$ cat src/rtl/dma_pkg.sv
// rtl/dma_pkg.sv - shared state encoding and sizing constants for the DMA sequencer
package dma_pkg;

  localparam int unsigned ADDR_W          = 25;
  localparam int unsigned SECT_BYTES      = 512;
  localparam int unsigned BURST_BYTES     = 128;
  localparam int unsigned BURSTS_PER_SECT = SECT_BYTES / BURST_BYTES;
  localparam int unsigned BCNT_W          = 21;

  typedef enum logic [2:0] {
    ST_IDLE   = 3'd0,
    ST_CMD    = 3'd1,
    ST_BURST  = 3'd2,
    ST_WAIT   = 3'd3,
    ST_FINISH = 3'd4
  } dma_state_e;

  function automatic logic [15:0] chunk_size(input logic [31:0] remaining,
                                             input logic [31:0] max_sect);
    return (remaining > max_sect) ? max_sect[15:0] : remaining[15:0];
  endfunction

endpackage

$ cat src/rtl/dma_burst_gen.sv
// rtl/dma_burst_gen.sv - burst address/count generator for one ATA command
module dma_burst_gen
  import dma_pkg::*;
(
  input  logic              sclk,
  input  logic              rst_n,
  input  logic              addr_load,
  input  logic [ADDR_W-1:0] addr_init,
  input  logic              cnt_load,
  input  logic [BCNT_W-1:0] cnt_init,
  input  logic              enable,
  output logic              burst_val,
  input  logic              burst_rdy,
  output logic [ADDR_W-1:0] burst_addr,
  output logic              burst_last,
  output logic              burst_complete
);

  logic [ADDR_W-1:0] addr_q;
  logic [BCNT_W-1:0] cnt_q;
  logic              fire;

  assign burst_val      = enable && (cnt_q != '0);
  assign burst_last     = burst_val && (cnt_q == BCNT_W'(1));
  assign fire           = burst_val && burst_rdy;
  assign burst_complete = fire && burst_last;
  assign burst_addr     = addr_q;

  // Address is only reloaded per transfer, so chunks continue where the last one stopped.
  always_ff @(posedge sclk or negedge rst_n) begin
    if (!rst_n) begin
      addr_q <= '0;
      cnt_q  <= '0;
    end else begin
      if (addr_load)
        addr_q <= addr_init;
      else if (fire)
        addr_q <= addr_q + ADDR_W'(1);
      if (cnt_load)
        cnt_q <= cnt_init;
      else if (fire)
        cnt_q <= cnt_q - BCNT_W'(1);
    end
  end

endmodule

$ cat src/rtl/dma_sequencer.sv
// rtl/dma_sequencer.sv - splits a DMA transfer into ATA commands and 128-byte bursts
module dma_sequencer
  import dma_pkg::*;
#(
  parameter int unsigned MAX_SECT = 256
) (
  input  logic              sclk,
  input  logic              rst_n,
  input  logic              dma_start,
  input  logic [ADDR_W-1:0] mem_address,
  input  logic [31:0]       lba,
  input  logic [31:0]       sector_cnt,
  input  logic              dma_type,
  output logic              dma_done,
  output logic              dma_err,
  output logic              busy,
  output logic              cmd_val,
  input  logic              cmd_rdy,
  output logic [31:0]       cmd_lba,
  output logic [15:0]       cmd_count,
  output logic              cmd_write,
  input  logic              cmd_done,
  input  logic              cmd_err,
  output logic              burst_val,
  input  logic              burst_rdy,
  output logic [ADDR_W-1:0] burst_addr,
  output logic              burst_last
);

  logic [1:0]  rst_sync;
  logic        rst_int_n;
  dma_state_e  state, state_nxt;
  logic [31:0] remaining, lba_q;
  logic        write_q, done_pending, busy_q, done_q, err_q;
  logic        start_ok, cmd_fire, burst_en, burst_complete, done_seen;
  logic [15:0] count_now;

  // Reset asserts asynchronously but releases two clocks later, in step with sclk.
  always_ff @(posedge sclk or negedge rst_n) begin
    if (!rst_n)
      rst_sync <= 2'b00;
    else
      rst_sync <= {rst_sync[0], 1'b1};
  end
  assign rst_int_n = rst_sync[1];

  assign start_ok  = dma_start && !busy_q && (state == ST_IDLE);
  assign count_now = chunk_size(remaining, 32'(MAX_SECT));
  assign cmd_fire  = cmd_val && cmd_rdy;
  assign done_seen = cmd_done || done_pending;

  always_ff @(posedge sclk or negedge rst_int_n) begin
    if (!rst_int_n)
      state <= ST_IDLE;
    else
      state <= state_nxt;
  end

  always_comb begin
    state_nxt = state;
    case (state)
      ST_IDLE:
        if (start_ok)
          state_nxt = (sector_cnt == '0) ? ST_FINISH : ST_CMD;
      ST_CMD:
        if (cmd_err)
          state_nxt = ST_FINISH;
        else if (cmd_fire)
          state_nxt = ST_BURST;
      ST_BURST:
        if (cmd_err)
          state_nxt = ST_FINISH;
        else if (burst_complete)
          state_nxt = ST_WAIT;
      ST_WAIT:
        if (cmd_err)
          state_nxt = ST_FINISH;
        else if (done_seen)
          state_nxt = (remaining != '0) ? ST_CMD : ST_FINISH;
      ST_FINISH:
        state_nxt = ST_IDLE;
      default:
        state_nxt = ST_IDLE;
    endcase
  end

  always_comb begin
    cmd_val  = 1'b0;
    burst_en = 1'b0;
    case (state)
      ST_CMD:   cmd_val  = 1'b1;
      ST_BURST: burst_en = 1'b1;
      default: ;
    endcase
  end

  // busy stays high through the dma_done cycle so a start coinciding with it is dropped.
  always_ff @(posedge sclk or negedge rst_int_n) begin
    if (!rst_int_n) begin
      remaining    <= '0;
      lba_q        <= '0;
      write_q      <= 1'b0;
      done_pending <= 1'b0;
      busy_q       <= 1'b0;
      done_q       <= 1'b0;
      err_q        <= 1'b0;
    end else begin
      done_q <= (state == ST_FINISH);
      if (start_ok) begin
        remaining <= sector_cnt;
        lba_q     <= lba;
        write_q   <= dma_type;
        err_q     <= 1'b0;
        busy_q    <= 1'b1;
      end else if (done_q) begin
        busy_q <= 1'b0;
      end
      if (cmd_fire) begin
        remaining <= remaining - 32'(count_now);
        lba_q     <= lba_q + 32'(count_now);
      end
      if (cmd_err && (state != ST_IDLE))
        err_q <= 1'b1;
      case (state)
        ST_CMD, ST_BURST: if (cmd_done) done_pending <= 1'b1;
        default:          done_pending <= 1'b0;
      endcase
    end
  end

  dma_burst_gen u_burst_gen (
    .sclk           (sclk),
    .rst_n          (rst_int_n),
    .addr_load      (start_ok),
    .addr_init      (mem_address),
    .cnt_load       (cmd_fire),
    .cnt_init       (BCNT_W'(count_now) * BCNT_W'(BURSTS_PER_SECT)),
    .enable         (burst_en),
    .burst_val      (burst_val),
    .burst_rdy      (burst_rdy),
    .burst_addr     (burst_addr),
    .burst_last     (burst_last),
    .burst_complete (burst_complete)
  );

  assign dma_done  = done_q;
  assign dma_err   = err_q;
  assign busy      = busy_q;
  assign cmd_lba   = lba_q;
  assign cmd_count = count_now;
  assign cmd_write = write_q;

endmodule

$ cat config.mk
export PLATFORM = ihp-sg13g2
export DESIGN_NAME = dma_sequencer
export DESIGN_NICKNAME = d
export VERILOG_FILES = /design/src/rtl/dma_pkg.sv /design/src/rtl/dma_burst_gen.sv /design/src/rtl/dma_sequencer.sv
export SDC_FILE = /design/constraint.sdc
export NUM_CORES = 1
export LEC_CHECK = 0
export BUFFER_PORTS_ARGS = -buffer_cell sg13g2_buf_4
export CAP_MARGIN = 15
export CORE_MARGIN = 20
export CORE_UTILIZATION = 55
export DETAILED_ROUTE_END_ITERATION = 10
export PLACE_DENSITY = 0.81
export SLEW_MARGIN = 20
export SYNTH_ARGS = -nofsm -noshare
export SYNTH_HDL_FRONTEND = slang
export SYNTH_SLANG_ARGS = --single-unit
$ cat constraint.sdc
create_clock -name sclk -period 3.3 [get_ports sclk]
set_input_delay 0.33 -clock sclk [delete_from_list [all_inputs] [get_ports sclk]]
set_output_delay 0.33 -clock sclk [all_outputs]
set_load 0.01 [all_outputs]
==> results of run 1 <==
==> stage by stage <==
step | hold slack (ns) | worst slack (ns) | power [mW]
floorplan | 0.1836 | 0.9299 | 4.340
global placement | 0.1851 | 0.9633 | 5.107
detailed placement | 0.1842 | 0.8590 | 5.161
CTS | 0.1060 | 0.8098 | 7.203
global route | 0.1102 | 0.5592 | 7.560
finish | 0.1245 | 0.7743 | 7.221
==> critical path, stage by stage (launching register included) <==
cell	delay, ns
dfrbpq_1	0.21
nor4_2	0.19
nand4_1	0.31
nor4_2	0.41
inv_2	0.17
o21ai_1	0.13
a21o_2	0.15
buf_1	0.14
nand3_1	0.15
buf_1	0.17
nor4_2	0.18
mux2_1	0.19
==> placed cells by master (no fill, tap or decap), types with 8 or more instances in the layout <==
cell,synthesis,final
buf_4,3,169
and3_1,9,9
nor2b_1,16,16
buf_8,4,33
o21ai_1,103,103
nand3_1,55,55
xor2_1,16,16
xnor2_1,15,15
and4_1,8,8
inv_1,70,78
nor3_1,30,30
buf_16,0,16
a22oi_1,33,33
a21oi_1,43,43
dfrbpq_1,120,120
nor2_1,60,60
nand4_1,18,18
or3_1,9,9
nand2_1,106,106
buf_1,68,75
a21o_1,15,15
or2_1,16,16
nand2b_1,11,11
or4_1,8,8
and2_1,37,37
nor4_1,26,26
a221oi_1,25,25
==> per-layer routing <==
layer	track usage, %	vias to the layer above
Metal1	-	3827
Metal2	28.74	3517
Metal3	17.70	282
Metal4	0	7
Metal5	0	-
==> cell type report <==
class | instances | area share [%]
Inverter | 71 | 2.226
Multi-Input combinational cell | 673 | 37.68
Timing Repair Buffer | 244 | 17.19
Clock inverter | 8 | 0.2497
Clock buffer | 49 | 8.624
Tie cell | 8 | 0.3329
Sequential cell | 120 | 33.70
==> logic make-up after synthesis <==
kind of cell,Yosys count
AO/OA/AOI/OAI,220
XOR/XNOR,31
buffers and inverters,148
flip-flops,120
multiplexers,6
other,2
AND/OR/NAND/NOR,416
==> report_power, final <==
part | switching (mW) | internal [mW]
combinational | 1.09 | 0.913
sequential | 0.400 | 2.79
clock | 0.586 | 1.44
total | 2.08 | 5.14
==> registers in the layout, indices dropped and copies added, names as in the netlist <==
name                    flops
dma_err                     1
rst_sync                    2
state                       3
remaining                  32
cmd_lba                    32
u_burst_gen.burst_addr     25
u_burst_gen.cnt_q          21
cmd_write                   1
dma_done                    1
busy                        1
done_pending                1
==> path summary, 6_finish.rpt <==
path | start | end | slack [ns] | cells after the start
max | remaining[12]$_DFFE_PN0P_ | cmd_lba[31]$_DFFE_PN0P_ | 0.77 | 11
min | mem_address[17] | u_burst_gen.burst_addr[17]$_DFFE_PN0P_ | 0.12 | 3
max reg2reg | remaining[12]$_DFFE_PN0P_ | cmd_lba[31]$_DFFE_PN0P_ | 0.77 | 11
min reg2reg | rst_sync[0]$_DFF_PN0_ | rst_sync[1]$_DFF_PN0_ | 0.19 | 0
max in group asynchronous | rst_sync[1]$_DFF_PN0_ | remaining[6]$_DFFE_PN0P_ | 1.89 | 4
min in group asynchronous | rst_n | rst_sync[0]$_DFF_PN0_ | 0.14 | 1
==> impl_metrics.csv, run 1 <==
group,metric,value,unit
outcome,outcome,"finished, violations left",
outcome,violations,"fanout limit",
synthesis,synth.most_common_cell,"dfrbpq_1",
global_route,grt_usage,11.30,%
cells_and_area,fillers,1061,
clocking,cts_made_buffers,49,
cells_and_area,nets,1264,
detailed_routing,drc_errors,0,
critical_path,critical_path.max_fanout,7,
global_route,antenna_found_initial,0,
cells_and_area,multiInputGateArea,6572,um^2
placement,port_buffers,169,
sta,hold_violations,0,
floorplanning,dieWidth,196.7,um
detailed_routing,drt_iter0_drc,560,
clocking,ctsHoldBuffers,0,
placement,dp_cells,1116,
synthesis,ys_seq_area_share,43.54,%
detailed_routing,via_per_inst,6.507,
sta,fanout_violations,1,
floorplanning,initial_core_util,57.07,%
floorplanning,core,23660,um^2
clocking,clockRootBuffer,"buf_8",
clocking,cts_setup_buffers,0,
global_route,globalRouteOverflowTotal,0,
synthesis,synth_comb_area_leader,"simple AND/OR/NAND/NOR gates",
detailed_routing,metal3_length,14.54,mm
sta,fmax,395.9,MHz
floorplanning,dieArea,38690,um^2
sta,fin_crit_sh,76.54,%
power_and_ir_drop,cellPowerDensity,414.0,nW/um^2
clocking,tritoncts,"built",
detailed_routing,firstDrtPassIters,5,
clocking,cts.sinks,120,
cells_and_area,post-route-util,73.72,%
placement,dp_hpwl,25.58,mm
sta,finalSetupViolCount,0,
synthesis,synth_compound_area_share,16.67,%
clocking,clockBufferDepth,3,
synthesis,avgSynthCellArea,14.32,um^2
power_and_ir_drop,p_leak,524.0,nW
detailed_routing,highest_layer,"Metal5",
sta,finClkSkew,0.006032,ns
detailed_routing,vias,7633,
clocking,path_clk_slew,0.03,ns
synthesis,ys_types,35,
cells_and_area,area_growth,29.17,%
placement,placed_area,15890,um^2
synthesis,ys_dominant_reg_cell,"dfrbpq_1",
detailed_routing,routed_wl,33.02,mm
cells_and_area,final_cells,1173,
sta,rsz0062_at_grt,"false",
synthesis,synth_area,13500,um^2
synthesis,yosys.area.top_type,"dfrbpq_1",
critical_path,worstSetupStartpointType,"register",
placement,place_congestion,0.5730,
floorplanning,tap_cells,0,
global_route,grt_pass1_vias,7606,
sta,slew_headroom,76.96,%
clocking,post_cts_resized,0,
synthesis,synth.top_cell.area_share,43.54,%
global_route,grt_pass1_wl,51.44,mm
critical_path,crit_type,"reg2reg",
min_path,hold_class,"in2reg",
critical_path,crit_required,3.55,ns
sta,slew_viol_final,0,
synthesis,synthSimpleGateAreaFrac,27.86,%
critical_path,end_kind,"register",
cells_and_area,diodes,0,
sta,worst_slew_pin_slew,0.5776,ns
synthesis,ys_warn_count,1,
clocking,insertion_delay,0.37,ns
synthesis,synth_area_leaders,"dfrbpq_1 (44%), o21ai_1 (6.9%), nand2_1 (5.7%), nand3_1 (3.7%), buf_1 (3.7%)",
cells_and_area,drive_above_1_share,19.10,%
sta,min_period,2.526,ns
cells_and_area,design_area,17440,um^2
cells_and_area,seq_area,5879,um^2
detailed_routing,dr_wl_metal4,1.439,mm
global_route,grt_max_degree,17,
synthesis,ys_top_cells_by_count,"dfrbpq_1 (120), nand2_1 (106), o21ai_1 (103)",
synthesis,synth-xor-area-share,3.333,%
synthesis,muxShareOfSynthArea,0.8063,%
sta,fin_tns_setup,0,ns
detailed_routing,antenna_left,0,
detailed_routing,drt-metal2-wl,16.99,mm
floorplanning,io_pins,177,
floorplanning,die-height,196.7,um
power_and_ir_drop,peakVddDrop,7593,uV
floorplanning,rows,40,
critical_path,cp.arrival,2.78,ns
detailed_routing,wire_per_inst,28.15,um
clocking,cts_max_level,5,
run,max_cap_violations,0,
synthesis,ys_ff_latch,120,
synthesis,synthCells,943,
Power figures use the tool's default switching activity.
==> run 2, diff against run 1 <==
--- a/config.mk
+++ b/config.mk
@@ -8,9 +8,9 @@
 export BUFFER_PORTS_ARGS = -buffer_cell sg13g2_buf_4
 export CAP_MARGIN = 15
 export CORE_MARGIN = 20
-export CORE_UTILIZATION = 55
+export CORE_UTILIZATION = 51
 export DETAILED_ROUTE_END_ITERATION = 10
-export PLACE_DENSITY = 0.81
+export PLACE_DENSITY = 0.79
 export SLEW_MARGIN = 20
 export SYNTH_ARGS = -nofsm -noshare
 export SYNTH_HDL_FRONTEND = slang
==> constraint.sdc (replaced) <==
create_clock -name sclk -period 2.2 [get_ports sclk]
set_input_delay 0.22 -clock sclk [delete_from_list [all_inputs] [get_ports sclk]]
set_output_delay 0.22 -clock sclk [all_outputs]
set_load 0.01 [all_outputs]
==> run 2 against run 1 <==
Effect of this change: the run still ends with fanout limit unresolved; sequential cell count unchanged; non-clock buffer count increased by 32; critical path type is now reg2out; largest power group unchanged; sequential power increased by 50%; register-to-register slack got worse by 0.64 ns; critical endpoint is now cmd_count[2]; die area increased by 6.2%.
==> impl_metrics.csv, run 2 (synthesis results as in run 1) <==
group,metric,value,unit
critical_path,critical_path.max_fanout,6,
power_and_ir_drop,clockPowerShare,28.0,%
power_and_ir_drop,p_leak,636.2,nW
global_route,grt_usage,10.93,%
detailed_routing,routed_wl,34.28,mm
floorplanning,core,25760,um^2
placement,placed_area,16060,um^2
clocking,insertion_delay,0.37,ns
sta,slew_viol_final,0,
detailed_routing,dr_wl_metal4,1.647,mm
min_path,worstHoldEndpoint,"u_burst_gen.burst_addr[13]$_DFFE_PN0P_",
clocking,cts_made_buffers,49,
detailed_routing,metal3_length,15.08,mm
sta,fanout_violations,1,
sta,fmax,477.5,MHz
floorplanning,dieWidth,202.7,um
cells_and_area,layout_commonest_cell,"buf_4",
cells_and_area,drive_above_1_share,19.57,%
cells_and_area,area_growth,31.64,%
critical_path,timing.rr.start,"cmd_lba[1]$_DFFE_PN0P_",
detailed_routing,wire_per_inst,28.42,um
power_and_ir_drop,swShare,28.97,%
detailed_routing,via_per_inst,6.402,
floorplanning,io_pins,177,
floorplanning,initial_core_util,52.42,%
min_path,min-delay-start,"mem_address[13]",
critical_path,r2r_end,"cmd_lba[13]$_DFFE_PN0P_",
sta,rsz0062_at_grt,"false",
floorplanning,tap_cells,0,
cells_and_area,final_cell_mix,"buf_4 (171), dfrbpq_1 (119), nand2_1 (106), o21ai_1 (103), buf_1 (95)",
critical_path,reg2regPathDepth,11,
clocking,clockRootBuffer,"buf_8",
power_and_ir_drop,pwr-share-seq,43.9,%
power_and_ir_drop,share_comb_of_total_power,28.1,%
clocking,cts.sinks,120,
power_and_ir_drop,peakVddDrop,8170,uV
placement,port_buffers,169,
outcome,outcome,"finished, violations left",
outcome,violations,"fanout limit",
detailed_routing,firstDrtPassIters,5,
detailed_routing,drt_iter0_drc,495,
run,max_cap_violations,0,
clocking,path_clk_slew,0.02,ns
global_route,globalRouteOverflowTotal,0,
clocking,tritoncts,"built",
cells_and_area,fillers,1229,
global_route,grt_max_degree,17,
power_and_ir_drop,cellPowerDensity,614.2,nW/um^2
placement,dp_hpwl,26.45,mm
sta,min_period,2.094,ns
clocking,cts_max_level,5,
detailed_routing,drt-metal2-wl,17.53,mm
cells_and_area,design_area,17780,um^2
global_route,antenna_found_initial,0,
cells_and_area,diodes,0,
critical_path,worstSetupStartpointType,"register",
sta,worst_slew_pin_slew,0.3786,ns
floorplanning,die-height,202.7,um
clocking,clockBufferDepth,3,
global_route,grt_pass1_wl,52.65,mm
min_path,holdPathStages,3,
detailed_routing,drc_errors,0,
global_route,grt_pass1_vias,7691,
cells_and_area,final_cells,1206,
sta,finClkSkew,0.006619,ns
min_path,hold_class,"in2reg",
placement,place_congestion,0.5758,
floorplanning,rows,42,
critical_path,reg2reg_slack,0.13,ns
placement,dp_cells,1137,
critical_path,crit_required,1.98,ns
sta,slew_headroom,84.90,%
cells_and_area,nets,1296,
power_and_ir_drop,power_switching,3.163,mW
sta,finalSetupViolCount,0,
critical_path,end_kind,"output pin",
critical_path,crit_type,"reg2out",
sta,fin_crit_sh,95.19,%
power_and_ir_drop,intPower,7.754,mW
detailed_routing,vias,7721,
detailed_routing,antenna_left,0,
sta,hold_violations,0,
critical_path,cp.arrival,1.87,ns
sta,fin_tns_setup,0,ns
power_and_ir_drop,p_total,10.92,mW
floorplanning,dieArea,41090,um^2
## run 2: cell types whose count changed in the layout (fill, tap and decap cells not counted), moves of 2 or more
cell           delta
buf_1            +20
buf_4             +2
buf_2             +6
dlygate4sd3_1     +5
## run 2: timing repair
| item | 4_1_cts | 5_1_grt |
|---|---|---|
| pin swaps | 2 | 5 |
| hold endpoints to repair | 4 | 2 |
| hold buffers | 4 | 1 |
| endpoints found under the setup margin | 2 | 13 |
| gates cloned | 0 | 0 |
| setup buffers | 2 | 4 |
| resized for setup | 0 | 6 |
## run 2: how the worst max path moves through the flow
stage / start / end / slack [ns] / cells past startpoint
2_1_floorplan: remaining[0]$_DFFE_PN0P_ / cmd_lba[31]$_DFFE_PN0P_ / 0.31 / 13
3_3_place_gp: cmd_lba[1]$_DFFE_PN0P_ / cmd_lba[20]$_DFFE_PN0P_ / 0.19 / 10
3_5_place_dp: cmd_lba[1]$_DFFE_PN0P_ / cmd_lba[13]$_DFFE_PN0P_ / 0.11 / 10
4_1_cts: remaining[12]$_DFFE_PN0P_ / cmd_count[7] / 0.02 / 8
5_1_grt: cmd_lba[1]$_DFFE_PN0P_ / cmd_lba[13]$_DFFE_PN0P_ / 0.001 / 11
6_report: remaining[12]$_DFFE_PN0P_ / cmd_count[2] / 0.11 / 8
## run 2: per-layer routing
layer,global-route usage [%],part of all wire [%],up-vias
Metal2,27.41,51,3572
Metal3,17.13,44,263
Metal1,-,-,3882
Metal4,0.3209,4.8,4
Metal5,0,0.076,-
## run 2: through the flow
step | hold WS, ns | setup WS (ns) | utilization (%)
3_5_place_dp | 0.1841 | 0.1148 | 62.36
6_report | 0.01918 | 0.1058 | 69.01
4_1_cts | 0.0004607 | 0.02243 | 68.70
2_1_floorplan | 0.1836 | 0.3055 | -
5_1_grt | 0.003728 | 0.001329 | 69.01
3_3_place_gp | 0.1842 | 0.1891 | 62.36
## run 2: power by group through the flow
| stage | Sequential [mW] | Clock, mW | Combinational [mW] |
|---|---|---|---|
| detailed placement | 4.79 | 0 | 3.01 |
| finish | 4.79 | 3.05 | 3.07 |
| global placement | 4.76 | 0 | 2.96 |
| CTS | 4.78 | 3.06 | 3.05 |
| global route | 4.88 | 3.17 | 3.37 |
| floorplan | 4.66 | 0 | 1.83 |
## run 2: critical path: stages, from the launching register on
cell and delay (ns):
dfrbpq_1 0.20, nor4_2 0.19, nand4_1 0.20, nor4_2 0.21, buf_1 0.13, inv_2 0.03
buf_1 0.16, nor2_1 0.22, buf_4 0.16
## run 2: layout make-up
class / instances / area [um^2] / area share [%]
Clock buffer: 50 / 1511 / 8.503
Clock inverter: 8 / 43.55 / 0.2450
Inverter: 71 / 388.3 / 2.184
Multi-Input combinational cell: 673 / 6594 / 37.09
Sequential cell: 120 / 5880 / 33.08
Tie cell: 8 / 58.06 / 0.3266
Timing Repair Buffer: 276 / 3300 / 18.57
==> run 3, diff against run 2 <==
--- a/config.mk
+++ b/config.mk
@@ -10,8 +10,9 @@
 export CORE_MARGIN = 20
 export CORE_UTILIZATION = 51
 export DETAILED_ROUTE_END_ITERATION = 10
-export PLACE_DENSITY = 0.79
+export PLACE_DENSITY = 0.78
 export SLEW_MARGIN = 20
 export SYNTH_ARGS = -nofsm -noshare
 export SYNTH_HDL_FRONTEND = slang
+export SYNTH_HIERARCHICAL = 1
 export SYNTH_SLANG_ARGS = --single-unit
==> run 3 against run 2 <==
Effect of this change: the flow still finishes with violations (fanout limit); maximum frequency decreased by 0.60%; worst setup slack got worse by 0.013 ns; critical path depth increased by 2; synthesized area increased by 6.6%; register-to-register slack got worse by 0.04 ns.
==> impl_metrics.csv, run 3 <==
group,metric,value,unit
outcome,outcome,"finished, violations left",
outcome,violations,"fanout limit",
power_and_ir_drop,intPower,7.827,mW
global_route,globalRouteOverflowTotal,0,
cells_and_area,post-route-util,68.93,%
detailed_routing,drc_errors,0,
clocking,cts_max_level,5,
synthesis,ys_seq_area_share,40.85,%
clocking,tritoncts,"built",
sta,min_period,2.107,ns
sta,worst_slew_pin_slew,0.4554,ns
sta,slew_viol_final,0,
power_and_ir_drop,p_leak,668.8,nW
synthesis,ys_ff_latch,120,
synthesis,ys_dominant_reg_cell,"dfrbpq_1",
clocking,clockBufferDepth,3,
sta,fin_tns_setup,0,ns
synthesis,synthCells,999,
floorplanning,dieArea,43260,um^2
placement,place_congestion,0.5721,
critical_path,crit_required,2.43,ns
cells_and_area,multiInputGateArea,7454,um^2
power_and_ir_drop,cellPowerDensity,584.8,nW/um^2
cells_and_area,final_cell_mix,"buf_4 (170), dfrbpq_1 (119), o21ai_1 (99), buf_1 (97), nand2_1 (95)",
critical_path,cp.arrival,2.34,ns
floorplanning,core,27230,um^2
clocking,clockRootBuffer,"buf_8",
sta,hold_violations,0,
synthesis,synth.most_common_cell,"dfrbpq_1",
global_route,grt_pass1_wl,53.90,mm
cells_and_area,design_area,18770,um^2
clocking,path_clk_slew,0.02,ns
critical_path,worstSetupStartpointType,"register",
floorplanning,io_pins,177,
global_route,grt_pass1_vias,8020,
power_and_ir_drop,share_comb_of_total_power,27.7,%
cells_and_area,layout_commonest_cell,"buf_4",
floorplanning,rows,43,
sta,slew_headroom,81.84,%
clocking,insertion_delay,0.37,ns
placement,port_buffers,169,
floorplanning,initial_core_util,52.86,%
placement,dp_hpwl,27.68,mm
synthesis,synth.top_cell.area_share,40.85,%
detailed_routing,via_per_inst,6.431,
synthesis,ys_top_cells_by_count,"dfrbpq_1 (120), o21ai_1 (99), nand2_1 (95)",
detailed_routing,firstDrtPassIters,5,
synthesis,synth_area,14390,um^2
synthesis,ys_warn_count,4,
power_and_ir_drop,pwr-share-seq,44.6,%
floorplanning,die-height,208.0,um
floorplanning,dieWidth,208.0,um
cells_and_area,seq_area,5880,um^2
sta,finalSetupViolCount,0,
global_route,antenna_found_initial,0,
sta,finClkSkew,0.008184,ns
cells_and_area,fillers,1321,
detailed_routing,vias,8245,
detailed_routing,wire_per_inst,27.37,um
cells_and_area,nets,1372,
global_route,grt_usage,10.80,%
synthesis,avgSynthCellArea,14.41,um^2
cells_and_area,area_growth,30.41,%
power_and_ir_drop,power_switching,3.149,mW
global_route,grt_max_degree,17,
detailed_routing,drt_iter0_drc,542,
cells_and_area,diodes,0,
power_and_ir_drop,clockPowerShare,27.7,%
clocking,cts.sinks,120,
sta,fin_crit_sh,95.76,%
synthesis,yosys.area.top_type,"dfrbpq_1",
critical_path,critical_path.max_fanout,7,
cells_and_area,drive_above_1_share,20.67,%
synthesis,ys_types,36,
placement,placed_area,16970,um^2
critical_path,end_kind,"register",
sta,fanout_violations,1,
run,max_cap_violations,0,
clocking,cts_made_buffers,49,
critical_path,crit_type,"reg2reg",
detailed_routing,routed_wl,35.09,mm
synthesis,synth_area_leaders,"dfrbpq_1 (41%), o21ai_1 (6.2%), nand3_1 (5.2%), nand2_1 (4.8%), a21oi_1 (3.5%)",
power_and_ir_drop,swShare,28.69,%
sta,fmax,474.7,MHz
power_and_ir_drop,peakVddDrop,11320,uV
min_path,hold_class,"in2reg",
detailed_routing,antenna_left,0,
floorplanning,tap_cells,0,
## run 3: cell count changes after synthesis, moves of 7 or more
cell / delta
a22oi_1: +11
nor2_1: -10
inv_1: -11
buf_1: -13
a21oi_1: +12
a221oi_1: -12
buf_2: +7
nand2_1: -11
xor2_1: -7
nor4_2: +9
nor3_1: +21
or4_1: +7
nand3_1: +28
## run 3: area by class of cell
| cell class | instances | share of cell area [%] |
|---|---|---|
| clock inverters | 8 | 0.2320 |
| tie cells | 20 | 0.7734 |
| repair buffers | 286 | 18.17 |
| multi-input cells | 739 | 39.71 |
| inverters | 59 | 1.721 |
| clock buffers | 50 | 8.053 |
| flip-flops and latches | 120 | 31.33 |
## run 3: repair_timing
item	CTS	global route
setup buffers	1	6
hold buffers	6	1
endpoints found under the setup margin	8	23
gates resized for setup	1	10
hold endpoints to repair	6	2
gates cloned	0	0
pin swaps	1	5
## run 3: power by group through the flow
stage	Combinational [mW]	Sequential [mW]	Clock (mW)
finish	3.04	4.90	3.04
CTS	3.02	4.89	3.05
global placement	2.92	4.89	0
floorplan	1.88	4.76	0
detailed placement	2.99	4.91	0
global route	3.36	5.00	3.17
## run 3: logic make-up (layout without fill, tap and decap cells)
| kind of cell | count (synthesis) | count (layout) | synth area share [%] |
|---|---|---|---|
| XOR/XNOR | 28 | 28 | 2.824 |
| buffers and inverters | 138 | 403 | 7.616 |
| AND/OR/NAND/NOR | 476 | 476 | 31.77 |
| multiplexers | 10 | 10 | 1.261 |
| other | 2 | 20 | 0.1009 |
| flip-flops | 120 | 120 | 40.85 |
| AO/OA/AOI/OAI | 225 | 225 | 15.57 |
## run 3: per-stage QoR
stage	total power, mW	setup WS [ns]	std cells	hold slack, ns
final	10.98	0.09330	1282	0.03004
after CTS	10.96	0.007893	1275	0.0008179
after global placement	7.803	0.03025	1210	0.1853
after detailed placement	7.897	-0.06708	1210	0.1841
after global routing	11.53	-0.01164	1282	0.001127
after floorplan	6.642	0.1821	1017	0.1836
## run 3: critical path, stage by stage, from the launching register on
cell,delay (ns)
dfrbpq_1,0.23
nor4_2,0.21
nand4_1,0.21
nor2_2,0.17
a22oi_1,0.15
nor4_2,0.24
nor4_2,0.09
or2_1,0.18
nor4_2,0.23
mux2_1,0.21
o21ai_1,0.04
## run 3: worst paths after layout
check	startpoint	endpoint	slack, ns	cells after the start
max	remaining[9]$_DFFE_PN0P_	cmd_lba[30]$_DFFE_PN0P_	0.09	10
min in group asynchronous	rst_sync[1]$_DFF_PN0_	state[2]$_DFFE_PN0P_	0.35	0
max in group asynchronous	rst_sync[1]$_DFF_PN0_	cmd_lba[30]$_DFFE_PN0P_	1.16	3
max reg2reg	remaining[9]$_DFFE_PN0P_	cmd_lba[30]$_DFFE_PN0P_	0.09	10
min	mem_address[10]	u_burst_gen/burst_addr[10]$_DFFE_PN0P_	0.03	3
min reg2reg	rst_sync[0]$_DFF_PN0_	rst_sync[1]$_DFF_PN0_	0.19	0
## run 3: routing by layer
layer   share of wire (%)  wire [um]  GRT usage [%]
Metal2                 52      18120          27.29
Metal5               0.24         83              0
Metal3                 44      15370          17.02
Metal4                4.3       1513              0
